--- config.mk ---
export PLATFORM = ihp-sg13g2
export DESIGN_NAME = counter_run_ctrl
export DESIGN_NICKNAME = d
export VERILOG_FILES = /design/src/rtl/counter_run_ctrl_pkg.sv /design/src/rtl/counter_run_ctrl_tick_prescaler.sv /design/src/rtl/counter_run_ctrl.sv
export SDC_FILE = /design/constraint.sdc
export NUM_CORES = 1
export LEC_CHECK = 0
export BUFFER_PORTS_ARGS = -buffer_cell sg13g2_buf_2
export CORE_UTILIZATION = 40
export CTS_CLUSTER_SIZE = 8
export DETAILED_ROUTE_END_ITERATION = 8
export PLACE_DENSITY = 0.64
export SYNTH_ARGS = -nofsm -noshare
export SYNTH_HDL_FRONTEND = slang
export SYNTH_SLANG_ARGS = --single-unit
--- constraint.sdc ---
create_clock -name clk -period 1.8 [get_ports clk]
set_input_delay 0.18 -clock clk [delete_from_list [all_inputs] [get_ports clk]]
set_output_delay 0.18 -clock clk [all_outputs]
set_load 0.02 [all_outputs]
--- src/rtl/counter_run_ctrl_pkg.sv ---
// Shared opcodes and FSM state encoding for the counter run controller.
package counter_run_ctrl_pkg;

   localparam logic [2:0] OP_NOP       = 3'd0;
   localparam logic [2:0] OP_START     = 3'd1;
   localparam logic [2:0] OP_STOP      = 3'd2;
   localparam logic [2:0] OP_CLEAR     = 3'd3;
   localparam logic [2:0] OP_SET_PRE   = 3'd4;
   localparam logic [2:0] OP_CMP_SHIFT = 3'd5;
   localparam logic [2:0] OP_ARM       = 3'd6;
   localparam logic [2:0] OP_DISARM    = 3'd7;

   typedef enum logic [1:0] {
      ST_IDLE = 2'd0,
      ST_RUN  = 2'd1,
      ST_CLR  = 2'd2,
      ST_HOLD = 2'd3
   } state_e;

endpackage

--- src/rtl/counter_run_ctrl_tick_prescaler.sv ---
// Prescaler: tick asserts once every div+1 run cycles; count holds when not running.
module tick_prescaler #(
   parameter int PRE_W = 8
) (
   input  logic             clk,
   input  logic             rst_n,
   input  logic             run,
   input  logic             sync_clr,
   input  logic             load,
   input  logic [PRE_W-1:0] div,
   output logic             tick
);

   logic [PRE_W-1:0] pre_cnt_q, pre_cnt_d;
   logic [PRE_W-1:0] pre_div_q, pre_div_d;

   assign tick = (pre_cnt_q == pre_div_q);

   always_comb begin
      pre_cnt_d = pre_cnt_q;
      pre_div_d = pre_div_q;
      // A new divide ratio restarts the phase even mid-run
      if (load) begin
         pre_div_d = div;
         pre_cnt_d = '0;
      end else if (sync_clr) begin
         pre_cnt_d = '0;
      end else if (run) begin
         pre_cnt_d = tick ? '0 : pre_cnt_q + 1'b1;
      end
   end

   always_ff @(posedge clk or negedge rst_n) begin
      if (!rst_n) begin
         pre_cnt_q <= '0;
         pre_div_q <= '0;
      end else begin
         pre_cnt_q <= pre_cnt_d;
         pre_div_q <= pre_div_d;
      end
   end

endmodule

--- src/rtl/counter_run_ctrl.sv ---
// Command-driven start/stop/clear/prescale sequencer with compare-stop for the tile counter.
// Optional macro COUNTER_RUN_CTRL_AUTORELOAD_EN: compare hit reloads the counter instead of holding.
module counter_run_ctrl
   import counter_run_ctrl_pkg::*;
#(
   parameter int CNT_W = 24,
   parameter int PRE_W = 8,
   parameter int ARG_W = 8
) (
   input  logic             clk,
   input  logic             rst_n,
   input  logic             cmd_valid,
   output logic             cmd_ready,
   input  logic [2:0]       cmd_op,
   input  logic [ARG_W-1:0] cmd_arg,
   input  logic [CNT_W-1:0] cnt_q,
   output logic             cnt_inc,
   output logic             cnt_clr,
   output logic             match,
   output logic [1:0]       state
);

   state_e           state_q, state_d;
   logic             resume_q, resume_d;
   logic [CNT_W-1:0] cmp_q, cmp_d;
   logic             armed_q, armed_d;
   logic             match_q, match_d;
   logic             accept, hit, tick;

   assign cmd_ready = (state_q != ST_CLR);
   assign accept    = cmd_valid && cmd_ready;
   assign hit       = armed_q && (cnt_q == cmp_q) && (state_q == ST_RUN);
   assign cnt_inc   = (state_q == ST_RUN) && tick && !hit;
`ifdef COUNTER_RUN_CTRL_AUTORELOAD_EN
   assign cnt_clr   = (state_q == ST_CLR) || hit;
`else
   assign cnt_clr   = (state_q == ST_CLR);
`endif
   assign match     = match_q;
   assign state     = state_q;

   tick_prescaler #(.PRE_W(PRE_W)) u_pre (
      .clk      (clk),
      .rst_n    (rst_n),
      .run      (state_q == ST_RUN),
      .sync_clr (state_q == ST_CLR),
      .load     (accept && (cmd_op == OP_SET_PRE)),
      .div      (cmd_arg[PRE_W-1:0]),
      .tick     (tick)
   );

   always_comb begin
      state_d  = state_q;
      resume_d = resume_q;
      unique case (state_q)
         ST_IDLE: begin
            if (accept && cmd_op == OP_START) begin
               state_d = ST_RUN;
            end else if (accept && cmd_op == OP_CLEAR) begin
               state_d  = ST_CLR;
               resume_d = 1'b0;
            end
         end
         ST_RUN: begin
            // Explicit STOP/CLEAR beat the compare hit; other ops let the hit win
            if (accept && cmd_op == OP_STOP) begin
               state_d = ST_IDLE;
            end else if (accept && cmd_op == OP_CLEAR) begin
               state_d  = ST_CLR;
               resume_d = 1'b1;
            end else if (hit) begin
`ifdef COUNTER_RUN_CTRL_AUTORELOAD_EN
               state_d = ST_RUN;
`else
               state_d = ST_HOLD;
`endif
            end
         end
         ST_CLR: state_d = resume_q ? ST_RUN : ST_IDLE;
         ST_HOLD: begin
            if (accept && cmd_op == OP_START) begin
               state_d  = ST_CLR;
               resume_d = 1'b1;
            end else if (accept && cmd_op == OP_STOP) begin
               state_d = ST_IDLE;
            end else if (accept && cmd_op == OP_CLEAR) begin
               state_d  = ST_CLR;
               resume_d = 1'b0;
            end
         end
         default: state_d = ST_IDLE;
      endcase
   end

   always_comb begin
      cmp_d   = cmp_q;
      armed_d = armed_q;
      match_d = hit;
      if (accept && cmd_op == OP_CMP_SHIFT) cmp_d = {cmp_q[CNT_W-ARG_W-1:0], cmd_arg};
      if (accept && cmd_op == OP_ARM)       armed_d = 1'b1;
      if (accept && cmd_op == OP_DISARM)    armed_d = 1'b0;
   end

   always_ff @(posedge clk or negedge rst_n) begin
      if (!rst_n) begin
         state_q  <= ST_IDLE;
         resume_q <= 1'b0;
         cmp_q    <= '0;
         armed_q  <= 1'b0;
         match_q  <= 1'b0;
      end else begin
         state_q  <= state_d;
         resume_q <= resume_d;
         cmp_q    <= cmp_d;
         armed_q  <= armed_d;
         match_q  <= match_d;
      end
   end

endmodule

======== After elaboration in Yosys (flattened, before gate mapping) ========
Index checks and enable logic that the tools add are counted.
operators by class
  add/sub/neg operators ................... 1
  equality and inequality tests ........... 18
  muxes and demuxes ....................... 22
  reductions and logical operators ........ 18
operator list
  cell                                                  number
  two-way mux 8 bit                                     4
  equality test 24 bit                                  1
  two-way mux 2 bit                                     7
  equality test 3 bit (second input constant)           4
  logical AND 1 bit                                     12
  two-way mux 1 bit                                     9
  adder 8 x 1 -> 8 bit (second input constant)          1
  equality test 8 bit                                   1
  != test 2 bit (second input constant)                 4
  case mux 2 bit (4 select lines)                       1
  equality test 3 x 2 -> 1 bit (second input constant)  2
  nonzero test 3 bit                                    2
  AND reduction 5 bit                                   1
  equality test 2 bit (second input constant)           2
  != test 4 bit (second input constant)                 1
  equality test 3 x 1 -> 1 bit (second input constant)  1
  != test 3 bit (second input constant)                 1
  case mux 1 bit (3 select lines)                       1
  equality test 2 x 1 -> 1 bit (second input constant)  1
  logical NOT 2 bit                                     1
  nonzero test 2 bit                                    1
  logical NOT 1 bit                                     1
storage, ports and cells
  bits in registers ....................... 45
  bits of input ports ..................... 38
  output and inout bits ................... 6
  word-level logic and storage cells ...... 66

======== Longest topological paths before layout ========
Gate-level depths: netlist of the first run.
  word-level depth ........................ 7
  gate-level depth with buffers ........... 7
  gate-level depth less buffers ........... 6

======== Hierarchy ========
From an unflattened synthesis of the first run, not the netlist that was laid out.
second synthesis, totals
  cells, all modules ...................... 200
  area, all modules ....................... 4198.5 um^2
modules (own cells, without submodules)
  module            instances  cells an instance  area each (um^2)  sequential area each (um^2)
  counter_run_ctrl  1          119                2636.3            1420.7
  tick_prescaler    1          81                 1562.2            783.8

======== Worst setup path before layout of the first run ========
OpenSTA, ideal clock, no wires.
  path kind ............................... register to register
  start ................................... register state_q[1], in the netlist state[1]
  end ..................................... register cmp_q[13]
  library setup time ...................... 0.122 ns
  arrival ................................. 1.126 ns
  required time ........................... 1.678 ns
  slack ................................... 0.553 ns
  cell stages (with the launch flop) ...... 6
  buffers on the path ..................... 2
  clock period less this slack ............ 1.247 ns
  cell sequence ........................... dfrbpq_1 -> buf_16 -> nor2b_2 -> nor4_2 -> buf_8 -> mux2_1
between the ends
  longest elaborated chain between the ends .. 3
RTL lines
  item                    line                     source
  start, declared         counter_run_ctrl.sv:23   state_e state_q, state_d;
  start signal, assigned  counter_run_ctrl.sv:112  state_q <= state_d;
  != test 2 bit           counter_run_ctrl.sv:30   assign cmd_ready = (state_q != ST_CLR);
  logical AND 1 bit       counter_run_ctrl.sv:31   assign accept = cmd_valid && cmd_ready;
  logical AND 1 bit       counter_run_ctrl.sv:99   if (accept && cmd_op == OP_CMP_SHIFT) cmp_d = {cmp_q[CNT_W-ARG_W-1:0], cmd_arg};
  end signal, assigned    counter_run_ctrl.sv:114  cmp_q <= cmp_d;
  end, declared           counter_run_ctrl.sv:25   logic [CNT_W-1:0] cmp_q, cmp_d;
Every way passes these cells.
A chain may end at the register's enable or synchronous reset.

======== Worst setup path after layout of the first run ========
  start ................................... register cmp_q[11]
  end ..................................... output port cnt_inc
between the ends
  longest elaborated chain between the ends .. 5
RTL lines
  item                            line                    source
  equality test 24 bit            counter_run_ctrl.sv:32  assign hit = armed_q && (cnt_q == cmp_q) && (state_q == ST_RUN);
  logical AND 1 bit (2 in a row)  counter_run_ctrl.sv:32
  net hit                         counter_run_ctrl.sv:28  logic accept, hit, tick;
  logical NOT 1 bit               counter_run_ctrl.sv:33  assign cnt_inc = (state_q == ST_RUN) && tick && !hit;
  logical AND 1 bit               counter_run_ctrl.sv:33
  end, declared                   counter_run_ctrl.sv:17  output logic cnt_inc,
The timed path passes the listed nets, and every way through them passes these cells.

==> out/metrics.csv, run 1 <==
stage,metric,value,unit
clock_network,postCtsResizedCells,0,
clock_network,clk_path_buf_depth,2,
sta,maxSlewHeadroom,0.8397,
sta,fanout_violations,0,
synthesis,synth_ff_type,sg13g2_dfrbpq_1,
min_path,hold_path_class,primary input to flop,
critical_path,worst_setup_path_end_kind,output port,
synthesis,synthesized_area_per_cell,21.39,sq um
clock_network,cts_root_buffer,sg13g2_buf_4,
clock_network,cts_tree,built,
synthesis,ys_top_cells_by_area,"sg13g2_dfrbpq_1 53%, sg13g2_mux2_1 12%, sg13g2_xor2_1 8.8%, sg13g2_xnor2_1 4.9%, sg13g2_nand4_1 2.1%",
detailed_routing,num_vias,1502,
detailed_routing,wire_per_inst,26.27,um
layout,post_route_cells_drive_above_1_share,0.2353,
sta,highest_attainable_clock_frequency,0.6768,GHz
placement,port_buffers,43,
grt,first_global_vias,1703,
synthesis,ys_types,28,
synthesis,syn-num-nets,231,
placement,dp_slack,0.4980,ns
floorplan,floorplan.initialDensity,0.4147,
pwr,power_density,617.2,mW/mm^2
outcome,run_status,completed,
floorplan,die_w,136.6,um
layout,final.fill_count,603,
detailed_routing,drc,0,
floorplan,design.die.area,0.01866,sq mm
detailed_routing,drt-total-wl,6698,um
min_path,hold_path_startpoint,cmd_op[0],
grt,grt_first_pass_wirelength,10770,um
synthesis,synthCells,193,
grt,grt_use_total,0.05417,
sta,report.final.hold_viol_count,0,
grt,grt_antenna_before_repair,0,
critical_path,critical_path.startpoint_type,flop,
synthesis,synthDominantAreaCellType,sg13g2_dfrbpq_1,
sta,finalMaxSlewViolations,0,
critical_path,setup.worst_path.start,cmp_q[11],
floorplan,tapCellCount,0,
pwr,finalPower,2.862,mW
detailed_routing,first_pass_iters,4,
sta,timing.final.crit_share,0.8208,
placement,gp_routability_congestion,0.4536,
critical_path,critical_path_required,1.62,ns
critical_path,critical_path.reg2reg.startpoint,state[1],
sta,setup_tns,0,ns
floorplan,core_area,0.009954,sq mm
synthesis,ys_seq_area_frac,0.5341,
sta,fin_crit,1.477,ns
pwr,worst_ir_drop_vdd,3349,uV
grt,pin_count_of_the_biggest_net_entering_global_routing,9,
synthesis,synth.top_cell.area_share,0.5341,
layout,insertedDiodeCount,0,
floorplan,core.rowCount,26,
sta,timing.final.setup_violations,0,
detailed_routing,dr.first_iter.drc_count,46,
floorplan,ioPinCount,44,
grt,grt_remaining_overflow,0,
job,maxCapViolCount,0,
clock_network,cts_post_setup_buffers_inserted,0,
synthesis,leading_post_synthesis_cells_by_instance_count,"45 x sg13g2_dfrbpq_1, 28 x sg13g2_mux2_1, 25 x sg13g2_xor2_1",
critical_path,cp_data_arrival_time,1.30,ns
placement,dpl.hpwl,5426,um
clock_network,ctsHtreeMaxLevel,3,
synthesis,synth_cell_area,0.004128,sq mm
clock_network,cts-buffers-inserted,9,
synthesis,post_synthesis_sequential_element_count,45,
sta,rsz0062_at_grt,no,
synthesis,yosysMostFrequentCell,sg13g2_dfrbpq_1,
layout,finish.net_count,292,
critical_path,critical_path_class,flop to output port,
layout,area_growth_syn_to_layout,12.35,%
detailed_routing,ant_nets,0,
critical_path,critPathMaxFanout,3,
clock_network,postCtsHoldBufs,0,
clock_network,clk-insertion-delay-late,0.23,ns
synthesis,synth_warnings,1,
sta,worstMarginPinSlew,0.4020,ns
pwr,power_leakage,351.3,nW
detailed_routing,routed_via_density,5.890,
sta,clock-skew-final,0.005119,ns
clock_network,worst_setup_hold_path_clk_slew,0.04,ns
clock_network,cts_num_sinks,45,
floorplan,die_height,136.6,um
sta,timing.final.ws_setup,0.3225,ns
==> power by group <==
group / total, mW / switching [mW] / internal, mW
Clock: 0.404 / 0.216 / 0.189
Sequential: 1.92 / 0.164 / 1.76
Combinational: 0.535 / 0.218 / 0.317
Total: 2.86 / 0.598 / 2.26
==> metal layers <==
metal,wire length (um),track usage
Metal5,0,0
Metal4,93,0
Metal3,3120,0.08677
Metal2,3485,0.1354
==> worst paths after layout <==
| kind | slack (ns) | cells past startpoint | end |
|---|---|---|---|
| worst max register to register | 0.57 | 4 | cmp_q[1] |
| max in group asynchronous | 1.14 | 3 | cmp_q[15] |
| worst min register to register | 0.30 | 2 | armed_q |
| worst min-delay path | 0.13 | 2 | armed_q |
| worst max-delay path | 0.32 | 7 | cnt_inc |
| min in group asynchronous | 0.18 | 1 | u_pre.pre_div_q[3] |
==> cell usage in the layout (no fill, tap or decap), drive strengths merged <==
cell	n
xnor2	14
inv	10
nand2	7
dfrbpq	45
o21ai	9
or2	1
xor2	25
nor4	6
nor3	5
and3	1
buf	64
nor2b	3
and4	1
nand4	8
nand2b	1
a22oi	3
mux2	32
and2	1
nand3	3
a21oi	5
nor2	11
==> area by class of cell <==
cell class	instances	area, sq um	share of cell area
Clock inverter	3	16.33	0.003521
Clock buffer	9	130.6	0.02817
Timing Repair Buffer	55	479.0	0.1033
Multi-Input combinational cell	136	1769	0.3815
Inverter	7	38.10	0.008216
Sequential cell	45	2205	0.4754
==> logic make-up after synthesis <==
| family | after synthesis | share of synthesized area |
|---|---|---|
| buf+inv | 12 | 0.03736 |
| mux | 32 | 0.1424 |
| xor+xnor | 39 | 0.1371 |
| flops | 45 | 0.5341 |
| simple gates | 48 | 0.1103 |
| compound gates | 17 | 0.03865 |
==> metrics by stage <==
| stage | area, sq um | hold WS [ns] | utilization | instances |
|---|---|---|---|---|
| 4_1_cts | 4638 | 0.1117 | 0.4659 | 255 |
| 6_report | 4638 | 0.1296 | 0.4659 | 255 |
| 2_1_floorplan | 4128 | 0.2613 | - | 193 |
| 5_1_grt | 4638 | 0.1184 | 0.4659 | 255 |
| 3_3_place_gp | 4491 | 0.2904 | 0.4511 | 243 |
| 3_5_place_dp | 4491 | 0.2981 | 0.4511 | 243 |
==> worst max-delay path: stages (launching register included) <==
cell	delay, ns
sg13g2_dfrbpq_1	0.21
sg13g2_xnor2_1	0.11
sg13g2_nand4_1	0.16
sg13g2_nor4_1	0.18
sg13g2_nand4_1	0.17
sg13g2_inv_1	0.09
sg13g2_nor3_1	0.05
sg13g2_buf_2	0.10
==> registers in the layout, indices dropped and copies added, names as in the netlist <==
signal	flops
match	1
u_pre.pre_cnt_q	8
state	2
resume_q	1
cmp_q	24
armed_q	1
u_pre.pre_div_q	8
Power figures use the tool's default switching activity.
==> inputs of run 2 (changes only) <==
Settings changed: ABC_AREA from default to 1, PLACE_DENSITY 0.64 to 0.66.
Clock period 1.8 ns to 1.3 ns, I/O delays scaled along.
==> out/metrics.csv, run 2 <==
stage,metric,value,unit,change
outcome,run_status,completed,,
sta,fanout_violations,0,,unchanged
sta,finalMaxSlewViolations,0,,unchanged
critical_path,critical_path_required,1.17,ns,-0.45 ns
layout,largest_registers,"cmp_q (24), u_pre.pre_cnt_q (8), u_pre.pre_div_q (8)",,
placement,port_buffers,43,,unchanged
clock_network,cts_root_buffer,sg13g2_buf_4,,
detailed_routing,first_pass_iters,4,,unchanged
clock_network,ctsHtreeMaxLevel,3,,unchanged
layout,final-instance-count-excl-fill,421,,+65%
pwr,power_density,901.9,mW/mm^2,+46%
layout,mostFrequentLayoutCells,"78 x sg13g2_nand2_1, 47 x sg13g2_buf_2, 41 x sg13g2_nor2_1, 40 x sg13g2_inv_1, 34 x sg13g2_o21ai_1",,
synthesis,ys_seq_area_frac,0.4675,,-0.06659
pwr,seq_power_share,0.587,,-0.085
critical_path,critical_path.startpoint_type,flop,,
synthesis,synth_ff_type,sg13g2_dfrbpq_1,,
sta,report.final.hold_viol_count,0,,unchanged
grt,grt_util_metal4,0,,unchanged
grt,grtUsagemetal2,0.1667,,+0.03134
pwr,relative_contribution_of_the_clock_network_to_total_power,0.114,,-0.027
placement,dp_slack,0.1341,ns,-0.3639 ns
clock_network,clk-insertion-delay-late,0.23,ns,about the same
synthesis,syn-num-nets,382,,+65%
layout,area_growth_syn_to_layout,16.81,%,
clock_network,cts_tree,built,,
critical_path,cp_data_arrival_time,1.09,ns,-0.21 ns
pwr,finalPower,4.968,mW,+74%
grt,grt_use_total,0.06594,,+0.01176
detailed_routing,dr.first_iter.drc_count,191,,+320%
floorplan,core.rowCount,28,,+7.7%
floorplan,core_area,0.01143,sq mm,+15%
synthesis,synth_warnings,1,,unchanged
sta,setup_tns,0,ns,unchanged
critical_path,worst_setup_path_end_kind,output port,,
floorplan,design.die.area,0.02061,sq mm,+10%
detailed_routing,drc,0,,unchanged
synthesis,synthDominantAreaCellType,sg13g2_dfrbpq_1,,
critical_path,critical_path_class,flop to output port,,
floorplan,die_w,143.6,um,+5.1%
sta,highest_attainable_clock_frequency,0.8205,GHz,
layout,post_route_cells_drive_above_1_share,0.2304,,-0.004890
layout,max_flop_register,cmp_q,,
layout,finalInstanceArea,0.005509,sq mm,+19%
grt,grt_remaining_overflow,0,,unchanged
detailed_routing,drt-total-wl,9444,um,+41%
placement,dpl.hpwl,7496,um,+38%
sta,clock-skew-final,0.005225,ns,+0.0001061 ns
layout,final_common_cell,sg13g2_nand2_1,,
floorplan,ioPinCount,44,,unchanged
sta,timing.final.ws_setup,0.08130,ns,-0.2412 ns
pwr,pwr-share-comb,0.299,,+0.112
placement,gp_routability_congestion,0.4790,,+5.6%
grt,grtUsagemetal3,0.1041,,+0.01735
layout,fin_util,0.4819,,+0.01599
detailed_routing,ant_nets,0,,unchanged
critical_path,critPathMaxFanout,5,,+2
synthesis,synth_cell_area,0.004716,sq mm,+14%
detailed_routing,detailroute.wirelength.metal3,4255,um,+36%
sta,whs,0.08423,ns,-0.04533 ns
grt,grt_antenna_before_repair,0,,unchanged
detailed_routing,num_vias,2416,,+61%
min_path,hold_path_class,primary input to flop,,
job,maxCapViolCount,0,,unchanged
floorplan,tapCellCount,0,,unchanged
synthesis,ys_top_cells_by_area,"sg13g2_dfrbpq_1 47%, sg13g2_nand2_1 13%, sg13g2_nor2_1 7.8%, sg13g2_o21ai_1 6.5%, sg13g2_xnor2_1 5.5%",,
placement,place_inst,399,,+64%
grt,grt_first_pass_wirelength,14980,um,+39%
grt,grt.busiest_layer,Metal2,,
detailed_routing,route.metal4.wl,196,um,+110%
clock_network,worst_setup_hold_path_clk_slew,0.05,ns,about the same
layout,largest_register_ff_count,24,,unchanged
clock_network,cts_num_sinks,45,,unchanged
grt,pin_count_of_the_biggest_net_entering_global_routing,9,,unchanged
sta,worstMarginPinSlew,0.2756,ns,-0.1264 ns
sta,maxSlewHeadroom,0.8901,,+0.05041
sta,timing.final.setup_violations,0,,unchanged
detailed_routing,routed_via_density,5.739,,-2.6%
pwr,power.share.switching,0.2916,,+0.08254
pwr,p_sw,1.449,mW,+140%
synthesis,ys_types,25,,-11%
grt,first_global_vias,2485,,+46%
layout,insertedDiodeCount,0,,unchanged
clock_network,clk_path_buf_depth,2,,unchanged
floorplan,die_height,143.6,um,+5.1%
pwr,worst_ir_drop_vdd,9852,uV,+190%
synthesis,post_synthesis_sequential_element_count,45,,unchanged
critical_path,ff2ff_setup_slack,0.17,ns,-0.40 ns
sta,fin_crit,1.219,ns,
sta,timing.final.crit_share,0.9375,,
detailed_routing,drt_metal2_wl,4992,um,+43%
synthesis,yosysMostFrequentCell,sg13g2_nand2_1,,
pwr,cell_internal_pwr,3.519,mW,+55%
pwr,power_leakage,388.0,nW,+10%
synthesis,synthCells,344,,+78%
synthesis,synthesized_area_per_cell,13.71,sq um,-36%
synthesis,synth.top_cell.area_share,0.4675,,-0.06659
layout,finish.net_count,458,,+57%
clock_network,cts-buffers-inserted,9,,unchanged
floorplan,floorplan.initialDensity,0.4125,,-0.002152
detailed_routing,wire_per_inst,22.43,um,-15%
synthesis,leading_post_synthesis_cells_by_instance_count,"83 x sg13g2_nand2_1, 51 x sg13g2_nor2_1, 45 x sg13g2_dfrbpq_1",,
placement,detailed_place.area,0.005176,sq mm,+15%
run 2: cell types whose count changed after synthesis, sizes merged, moves of 5 or more:
cell,delta
a21oi,+15
inv,+35
mux2,-31
nand2,+76
nand3,+11
nand4,-5
nor2,+41
o21ai,+25
xor2,-22
run 2: cells by family after synthesis:
family                 after synthesis  share of synthesized area
AND/OR/NAND/NOR                    172                     0.2847
XOR/XNOR                            21                    0.06464
AO/OA/AOI/OAI                       55                     0.1073
flip-flops                          45                     0.4675
buffers and inverters               50                    0.07195
multiplexers                         1                   0.003848
run 2: timing repair:
item / in CTS / in global routing
endpoints found under the setup margin: 1 / 2
gates resized for setup: 5 / 30
hold buffers: 0 / 0
setup buffers: 0 / 10
pin swaps: 1 / 12
run 2: path summary, 6_finish.rpt:
| check | startpoint | endpoint | cells past startpoint |
|---|---|---|---|
| setup / recovery | state[1] | cnt_inc | 9 |
| hold / removal | cmd_op[0] | armed_q | 2 |
| setup reg to reg | state[1] | u_pre.pre_cnt_q[5] | 9 |
| hold reg to reg | u_pre.pre_div_q[1] | u_pre.pre_div_q[1] | 2 |
| max in group asynchronous | rst_n | cmp_q[10] | 3 |
| min in group asynchronous | rst_n | u_pre.pre_cnt_q[0] | 1 |
run 2: worst max-delay path: stages (launching register included):
cell	delay [ns]
sg13g2_dfrbpq_2	0.20
sg13g2_inv_4	0.04
sg13g2_nand2_2	0.09
sg13g2_nor2_2	0.07
sg13g2_nand2_1	0.08
sg13g2_nor2_2	0.06
sg13g2_nand2_1	0.06
sg13g2_nor2_2	0.07
sg13g2_a21oi_2	0.09
sg13g2_buf_8	0.10
run 2: layer usage:
metal | vias to the layer above | part of all wire
Metal1 | 1276 | -
Metal2 | 1099 | 0.53
Metal3 | 41 | 0.45
Metal4 | 0 | 0.021
Metal5 | - | 0
run 2: layout make-up:
cell class              instances  area, sq um
fillers                       717         5922
multi-input cells             249         2239
flip-flops and latches         45         2230
repair buffers                 73        647.7
inverters                      42        244.9
clock buffers                   9        130.6
clock inverters                 3        16.33
run 2: power groups by stage:
stage                     Sequential (mW)  Clock [mW]  Combinational, mW
after global routing                 2.96       0.647               1.69
after global placement               2.91           0               1.32
after floorplan                      2.85           0               1.01
final                                2.92       0.565               1.49
after detailed placement             2.92           0               1.34
after CTS                            2.90       0.592               1.36
==> inputs of run 3 (changes only) <==
==> constraint.sdc (replaced) <==
create_clock -name clk -period 1.3 [get_ports clk]
set_input_delay 0.195 -clock clk [delete_from_list [all_inputs] [get_ports clk]]
set_output_delay 0.195 -clock clk [all_outputs]
set_load 0.02 [all_outputs]
==> out/metrics.csv, run 3 (same netlist as run 2, synthesis figures left out) <==
stage,metric,value,unit,change
sta,fanout_violations,0,,unchanged
grt,grt_remaining_overflow,0,,unchanged
pwr,power_density,904.0,mW/mm^2,+0.23%
clock_network,clk_path_buf_depth,2,,unchanged
detailed_routing,routed_via_density,5.619,,-2.1%
layout,largest_register_ff_count,24,,unchanged
outcome,run_status,completed,,
placement,port_buffers,43,,unchanged
sta,highest_attainable_clock_frequency,0.8034,GHz,-2.1%
placement,gp_routability_congestion,0.4791,,about the same
critical_path,worst_setup_path_end_kind,output port,,
detailed_routing,drc,0,,unchanged
floorplan,floorplan.initialDensity,0.4125,,unchanged
critical_path,critical_path_required,1.11,ns,-0.06 ns
clock_network,cts_root_buffer,sg13g2_buf_4,,
sta,fin_crit,1.245,ns,+0.02599 ns
clock_network,postCtsHoldBufs,0,,unchanged
layout,finish.net_count,467,,+2.0%
floorplan,design.die.area,0.02061,sq mm,unchanged
layout,final_common_cell,sg13g2_nand2_1,,
clock_network,clk-insertion-delay-late,0.23,ns,about the same
sta,rsz0062_at_grt,yes,,
layout,post_route_cells_drive_above_1_share,0.2837,,+0.05332
floorplan,core.rowCount,28,,unchanged
layout,max_flop_register,cmp_q,,
floorplan,die_w,143.6,um,unchanged
grt,grt_use_total,0.06311,,-0.002830
min_path,hold_path_class,primary input to flop,,
grt,pin_count_of_the_biggest_net_entering_global_routing,9,,unchanged
clock_network,cts_tree,built,,
grt,grt_first_pass_wirelength,14560,um,-2.8%
sta,report.final.hold_viol_count,0,,unchanged
sta,worstMarginPinSlew,0.2817,ns,+0.006143 ns
layout,largest_registers,"cmp_q (24), u_pre.pre_cnt_q (8), u_pre.pre_div_q (8)",,
critical_path,cp_data_arrival_time,1.05,ns,-0.04 ns
grt,grt_antenna_before_repair,0,,unchanged
detailed_routing,wire_per_inst,21.96,um,-2.1%
pwr,finalPower,5.098,mW,+2.6%
layout,insertedDiodeCount,0,,unchanged
floorplan,tapCellCount,0,,unchanged
placement,place_inst,402,,+0.75%
detailed_routing,dr.first_iter.drc_count,130,,-32%
clock_network,worst_setup_hold_path_clk_slew,0.05,ns,about the same
pwr,power_leakage,381.6,nW,-1.6%
clock_network,ctsHtreeMaxLevel,3,,unchanged
sta,clock-skew-final,0.006736,ns,+0.001511 ns
floorplan,core_area,0.01143,sq mm,unchanged
grt,first_global_vias,2403,,-3.3%
detailed_routing,num_vias,2416,,unchanged
clock_network,cts-buffers-inserted,9,,unchanged
sta,maxSlewHeadroom,0.8876,,-0.002450
sta,timing.final.crit_share,0.9575,,+0.01999
critical_path,critPathMaxFanout,3,,-2
sta,timing.final.setup_violations,0,,unchanged
detailed_routing,drt-total-wl,9444,um,unchanged
layout,final-instance-count-excl-fill,430,,+2.1%
floorplan,die_height,143.6,um,unchanged
clock_network,cts_num_sinks,45,,unchanged
detailed_routing,first_pass_iters,5,,+1
sta,whs,0.1564,ns,+0.07222 ns
pwr,worst_ir_drop_vdd,9294,uV,-5.7%
sta,finalMaxSlewViolations,0,,unchanged
job,maxCapViolCount,0,,unchanged
critical_path,critical_path.startpoint_type,flop,,
placement,dpl.hpwl,7533,um,+0.50%
floorplan,ioPinCount,44,,unchanged
detailed_routing,ant_nets,0,,unchanged
critical_path,critical_path_class,flop to output port,,
layout,mostFrequentLayoutCells,"69 x sg13g2_nand2_1, 45 x sg13g2_buf_2, 38 x sg13g2_nor2_1, 37 x sg13g2_inv_1, 36 x sg13g2_buf_1",,
layout,area_growth_syn_to_layout,19.58,%,
[run 3: per-stage QoR]
step                 TNS, ns  instance area, sq um    util  setup slack (ns)
global route        -0.05274                  5639  0.4933          -0.05274
detailed placement         0                  5178  0.4530           0.09201
CTS                        0                  5363  0.4692          0.002539
global placement           0                  5178  0.4530           0.08933
finish                     0                  5639  0.4933           0.05531
floorplan                  0                  4716       -            0.2024
[run 3: final timing paths]
kind | depth (start not counted) | to | start | slack [ns]
setup / recovery | 7 | cnt_inc | cmp_q[7] | 0.06
hold / removal | 2 | armed_q | cmd_op[0] | 0.16
setup reg to reg | 6 | u_pre.pre_div_q[4] | state[0] | 0.19
hold reg to reg | 2 | cmp_q[6] | cmp_q[6] | 0.30
max in group asynchronous | 3 | cmp_q[10] | rst_n | 0.74
min in group asynchronous | 1 | resume_q | rst_n | 0.21
[run 3: final cells by class]
| cell class | instances | area, sq um |
|---|---|---|
| clock buffer | 9 | 130.6 |
| clock inverter | 3 | 16.33 |
| fill | 731 | 5792 |
| inverter | 42 | 257.6 |
| multi-input combinational | 249 | 2290 |
| sequential | 45 | 2252 |
| timing repair buffer | 82 | 693.1 |
[run 3: worst max-delay path, cell delays in order, from the launching register on]
cell	delay [ns]
sg13g2_dfrbpq_1	0.22
sg13g2_xnor2_1	0.14
sg13g2_nand2_2	0.08
sg13g2_nor2_2	0.05
sg13g2_nand2_1	0.06
sg13g2_nor2_2	0.09
sg13g2_a21oi_2	0.10
sg13g2_buf_8	0.10
[run 3: routing by layer]
layer   vias up  wire length (um)  GRT usage  share of wire
Metal1     1295                 -          -              -
Metal3       37              4170     0.1010           0.44
Metal4        0               190          0          0.020
Metal5        -                 0          0              0
Metal2     1084              5083     0.1578           0.54
[run 3: report_power, final]
group | internal [mW] | total (mW) | switching (mW)
clock | 0.262 | 0.578 | 0.316
sequential | 2.67 | 2.95 | 0.284
combinational | 0.654 | 1.57 | 0.916
total | 3.58 | 5.10 | 1.52
[run 3: what timing repair did]
item / 4_1_cts / 5_1_grt
setup buffers: 0 / 16
endpoints found under the setup margin: 1 / 1
pin swaps: 5 / 25
gates resized for setup: 12 / 53
